## config.mk

```make
export PLATFORM = ihp-sg13g2
export DESIGN_NAME = johnson_sequence_monitor
export DESIGN_NICKNAME = d
export VERILOG_FILES = /design/src/rtl/johnson_sequence_monitor.sv
export SDC_FILE = /design/constraint.sdc
export NUM_CORES = 1
export LEC_CHECK = 0
export ABC_AREA = 1
export BUFFER_PORTS_ARGS = -buffer_cell sg13g2_buf_2
export CAP_MARGIN = 40
export CORE_AREA = 20 20 99 141
export DETAILED_ROUTE_END_ITERATION = 16
export DIE_AREA = 0 0 119 161
export HOLD_SLACK_MARGIN = 0.12
export PLACE_DENSITY = 0.53
export SLEW_MARGIN = 20
export SYNTH_ARGS = -nofsm -noshare
export SYNTH_HDL_FRONTEND = slang
export SYNTH_SLANG_ARGS = --single-unit
```

## constraint.sdc

```tcl
create_clock -name CLK -period 1.6 [get_ports CLK]
set_clock_uncertainty 0.2 [all_clocks]
set_input_delay 0.08 -clock CLK [delete_from_list [all_inputs] [get_ports CLK]]
set_output_delay 0.08 -clock CLK [all_outputs]
set_load 0.005 [all_outputs]
```

## src/rtl/johnson_sequence_monitor.sv

```systemverilog
// Decodes a 4-bit Johnson count into a phase, checks that successive samples
// follow the Johnson order, and declares lock after LOCK_N clean successor steps.
//
// state       | meaning
// ST_UNLOCKED | no reference phase yet; the next legal sample seeds one
// ST_TRACKING | reference held, counting consecutive successor steps
// ST_LOCKED   | LOCK_N successor steps seen; any break drops lock
module johnson_sequence_monitor #(
  parameter int LOCK_N = 4,
  parameter int ERR_W  = 8
) (
  input  logic             CLK,
  input  logic             CLR,
  input  logic             EN,
  input  logic [3:0]       COUNT,
  output logic [7:0]       PHASE,
  output logic [2:0]       PHASE_IDX,
  output logic             VALID,
  output logic             LOCKED,
  output logic             ERR,
  output logic             WRAP,
  output logic [ERR_W-1:0] ERR_CNT
);

  localparam logic [1:0] ST_UNLOCKED = 2'd0;
  localparam logic [1:0] ST_TRACKING = 2'd1;
  localparam logic [1:0] ST_LOCKED   = 2'd2;
  localparam logic [3:0] LOCK_CNT    = 4'(LOCK_N);

  logic [1:0] state, state_nxt;
  logic [3:0] run, run_nxt, run_inc;
  logic [2:0] ref_idx, ref_nxt, succ_idx;
  logic [2:0] idx;
  logic       legal, is_succ;
  logic       err_nxt, wrap_nxt;

  always_comb begin
    legal = 1'b1;
    idx   = 3'd0;
    case (COUNT)
      4'd0:    idx = 3'd0;
      4'd8:    idx = 3'd1;
      4'd12:   idx = 3'd2;
      4'd14:   idx = 3'd3;
      4'd15:   idx = 3'd4;
      4'd7:    idx = 3'd5;
      4'd3:    idx = 3'd6;
      4'd1:    idx = 3'd7;
      default: legal = 1'b0;
    endcase
  end

  // 3-bit add wraps index 7 back to 0, giving the mod-8 successor for free
  assign succ_idx = ref_idx + 3'd1;
  assign is_succ  = (idx == succ_idx);
  assign run_inc  = run + 4'd1;

  always_comb begin
    state_nxt = state;
    run_nxt   = run;
    ref_nxt   = ref_idx;
    err_nxt   = 1'b0;
    wrap_nxt  = 1'b0;
    if (EN) begin
      case (state)
        ST_UNLOCKED: begin
          if (legal) begin
            state_nxt = ST_TRACKING;
            ref_nxt   = idx;
            run_nxt   = 4'd0;
          end else begin
            err_nxt = 1'b1;
          end
        end
        ST_TRACKING: begin
          if (!legal) begin
            err_nxt   = 1'b1;
            state_nxt = ST_UNLOCKED;
          end else if (is_succ) begin
            ref_nxt  = idx;
            run_nxt  = run_inc;
            wrap_nxt = (ref_idx == 3'd7);
            if (run_inc == LOCK_CNT) state_nxt = ST_LOCKED;
          end else begin
            err_nxt = 1'b1;
            ref_nxt = idx;
            run_nxt = 4'd0;
          end
        end
        ST_LOCKED: begin
          if (!legal) begin
            err_nxt   = 1'b1;
            state_nxt = ST_UNLOCKED;
          end else if (is_succ) begin
            ref_nxt  = idx;
            wrap_nxt = (ref_idx == 3'd7);
          end else begin
            err_nxt   = 1'b1;
            state_nxt = ST_TRACKING;
            ref_nxt   = idx;
            run_nxt   = 4'd0;
          end
        end
        default: state_nxt = ST_UNLOCKED;
      endcase
    end
  end

  always_ff @(posedge CLK) begin
    if (CLR) begin
      state     <= ST_UNLOCKED;
      run       <= 4'd0;
      ref_idx   <= 3'd0;
      PHASE     <= 8'h00;
      PHASE_IDX <= 3'd0;
      VALID     <= 1'b0;
      LOCKED    <= 1'b0;
      ERR       <= 1'b0;
      WRAP      <= 1'b0;
      ERR_CNT   <= '0;
    end else begin
      state   <= state_nxt;
      run     <= run_nxt;
      ref_idx <= ref_nxt;
      LOCKED  <= (state_nxt == ST_LOCKED);
      ERR     <= err_nxt;
      WRAP    <= wrap_nxt;
      if (EN) begin
        if (legal) begin
          PHASE     <= 8'd1 << idx;
          PHASE_IDX <= idx;
          VALID     <= 1'b1;
        end else begin
          PHASE <= 8'h00;
          VALID <= 1'b0;
        end
      end
      if (err_nxt && (ERR_CNT != '1)) ERR_CNT <= ERR_CNT + ERR_W'(1);
    end
  end

endmodule

```

==> results.ini <==
[status]
status=finished clean

[die]
die_h_um=161
dieWidth_um=119
core_um2=9220
io_pins=30
start_util_pct=34.1
die_area_um2=19200
core.rowCount=31
nWellTaps=0

[power]
power_frac_comb_pct=10.8
p_seq_share_pct=66.3
p_sw_w=0.000298
swShare_pct=17.5
ir_drop_mv=2.95
p_leak_nw=321
intPower_w=0.00141
clkPwrFrac_pct=23.0
powerDensity_nw_per_um2=395

[logic_synthesis]
synth_cell_types=24
ys_ff_latch=32
yosys_warnings=1
synth_compound_area_share_pct=11.5
ys_seq_area_share_pct=49.8
synth_comb_area_leader=simple AND/OR/NAND/NOR gates
synth-simple-area-share_pct=27.9
synth_cells=215
synthXorXnorAreaFrac_pct=4.15
syn_avg_cell_area_um2=14.6
syn_area_um2=3150
synthMuxAreaShare_pct=0

[final_layout]
drive_above_1_share_pct=21.4
area_growth_syn_to_layout_pct=37.2
final_nets=332
antennaDiodeCount=0
nFillCells=599
regArea_um2=1570
multiInputGateArea_um2=1400

[route]
routed_wl_um=6130
num_vias=1624
drt-wirelength-per-cell_um=19.0
firstDrtPassIters=4
drtIter0Drc=89
drc_errors=0
viasPerCell=5.03
ant_nets=0

[clock_tree]
cts.sinks=32
cts-buffers-inserted=9
clockRootBuffer=buf_4
clk_pin_slew_worst_paths_ns=0.04
cts_tree=done
h-tree-depth=3
cts_max_path_buffers=2
clk_latency_ns=0.23

[global_routing]
grt_usage_pct=4.91
antenna_found_initial=0
grt_max_degree=9
grt_pass1_vias=1652
grt-ovfl-total=0
grt_pass1_wl_um=10200

[sta]
hold_violations=0
whs_ns=0.119
min_period_ns=1.52
rsz0062_at_grt=false
post-route-period-util_pct=94.7
fmax_mhz=660
finalSetupViolations=0
slew_violations=0
setup_tns_ns=0
tightest_slew_ns=0.194
maxSlewHeadroom_pct=92.3
drv_fanout=0

[setup_path]
required_ns=1.50
crit_fanout=7
worstSetupEndpointType=flip-flop
cp.arrival_ns=1.42
startpoint_type=input pin
worstSetupPathType=in2reg

[placement]
port_buffers=29
dp_hpwl_um=4610
place_congestion=0.481

[min_path]
hold_path.class=reg2reg

[job]
drv_cap=0

cell type report:
class,count,area share [%]
clock buffers,9,3.03
inverters,27,3.49
multi-input cells,149,32.3
flip-flops and latches,32,36.4
tie cells,32,5.38
repair buffers,74,19.4
cell usage after synthesis, drive strengths merged:
master,n,area [um2]
a21oi,25,238
a22oi,4,43.4
and2,2,18.1
buf,6,50.8
dfrbpq,32,1570
inv,27,151
nand2,47,374
nand3,13,118
nand4,7,76.2
nor2,22,174
nor2b,5,52.6
nor3,5,52.6
nor4,1,10.9
o21ai,9,81.6
tiehi,1,7.26
xnor2,5,72.6
xor2,4,58.1
power groups by stage:
stage	sequential (W)	clock, W	combinational, W
floorplan	0.00114	0	0.0000919
global route	0.00113	0.000442	0.000207
CTS	0.00113	0.000413	0.000174
finish	0.00113	0.000392	0.000183
detailed placement	0.00114	0	0.000143
global placement	0.00114	0	0.000144
what timing repair did:
action	4_1_cts	5_1_grt
hold buffers	27	0
setup buffers	0	8
resized for setup	0	13
hold endpoints to repair	28	0
endpoints found under the setup margin	0	11
stage by stage:
stage               total power, W  utilization, %  cell area (um2)  cells  worst slack (ns)
CTS                        0.00172            45.8             4230    315            0.0389
global route               0.00178            46.8             4320    323           0.00108
detailed placement         0.00128            39.6             3660    279            0.0250
finish                     0.00170            46.8             4320    323            0.0841
global placement           0.00128            39.6             3660    279            0.0566
floorplan                  0.00123               -             3370    246             0.259
flip-flops by register name, indices dropped and copies added, names as in the netlist:
name and flops:
ERR 1, ERR_CNT 8, WRAP 1, LOCKED 1, PHASE_IDX 3, ref_idx 3
VALID 1, run 4, PHASE 8, state 2
worst max-delay path, cell delays in order:
cell and delay (ns):
buf_2 0.06, inv_1 0.09, buf_2 0.14, nor3_1 0.14, dlygate4sd3_1 0.41, nand2_1 0.05
dlygate4sd3_1 0.38, a21oi_1 0.07
routing by layer:
layer	track usage, %	share of wire, %	wire [um]	vias up
Metal3	6.80	38	2320	27
Metal4	0	2.3	140	0
Metal2	13.7	60	3670	681
Metal1	-	-	-	916
Metal5	0	0	0	-
kinds of logic after synthesis:
group	after synthesis
and+or+nand+nor	102
AOI/OAI and AO/OA	38
buffers and inverters	33
DFF	32
xor gates and xnor gates	9
other	1
layout by cell type (no fill, tap or decap), types with 2 or more instances in the layout:
master,instances
and2_1,2
nor2b_2,3
xor2_1,4
o21ai_1,9
tiehi,32
buf_1,15
dlygate4sd3_1,25
dfrbpq_1,30
nand4_1,7
nand3_1,13
nor3_1,3
a22oi_1,4
nor2b_1,2
nor2_1,15
buf_2,32
xnor2_1,5
nor2_2,7
nand2_1,37
inv_1,25
dfrbpq_2,2
nor3_2,2
a21oi_2,2
buf_4,9
nand2_2,10
a21oi_1,23
dlygate4sd2_1,2
inv_2,2
worst paths after layout:
path	cells after the start	from	endpoint	slack [ns]
worst max-delay path	8	EN	PHASE[6]$_SDFFE_PP0P_	0.08
worst min-delay path	2	VALID$_SDFFE_PP0P_	VALID$_SDFFE_PP0P_	0.12
worst max register to register	11	ERR_CNT[1]$_SDFFE_PP0P_	ERR_CNT[3]$_SDFFE_PP0P_	0.13
worst min register to register	2	VALID$_SDFFE_PP0P_	VALID$_SDFFE_PP0P_	0.12
Power figures use the tool's default switching activity.
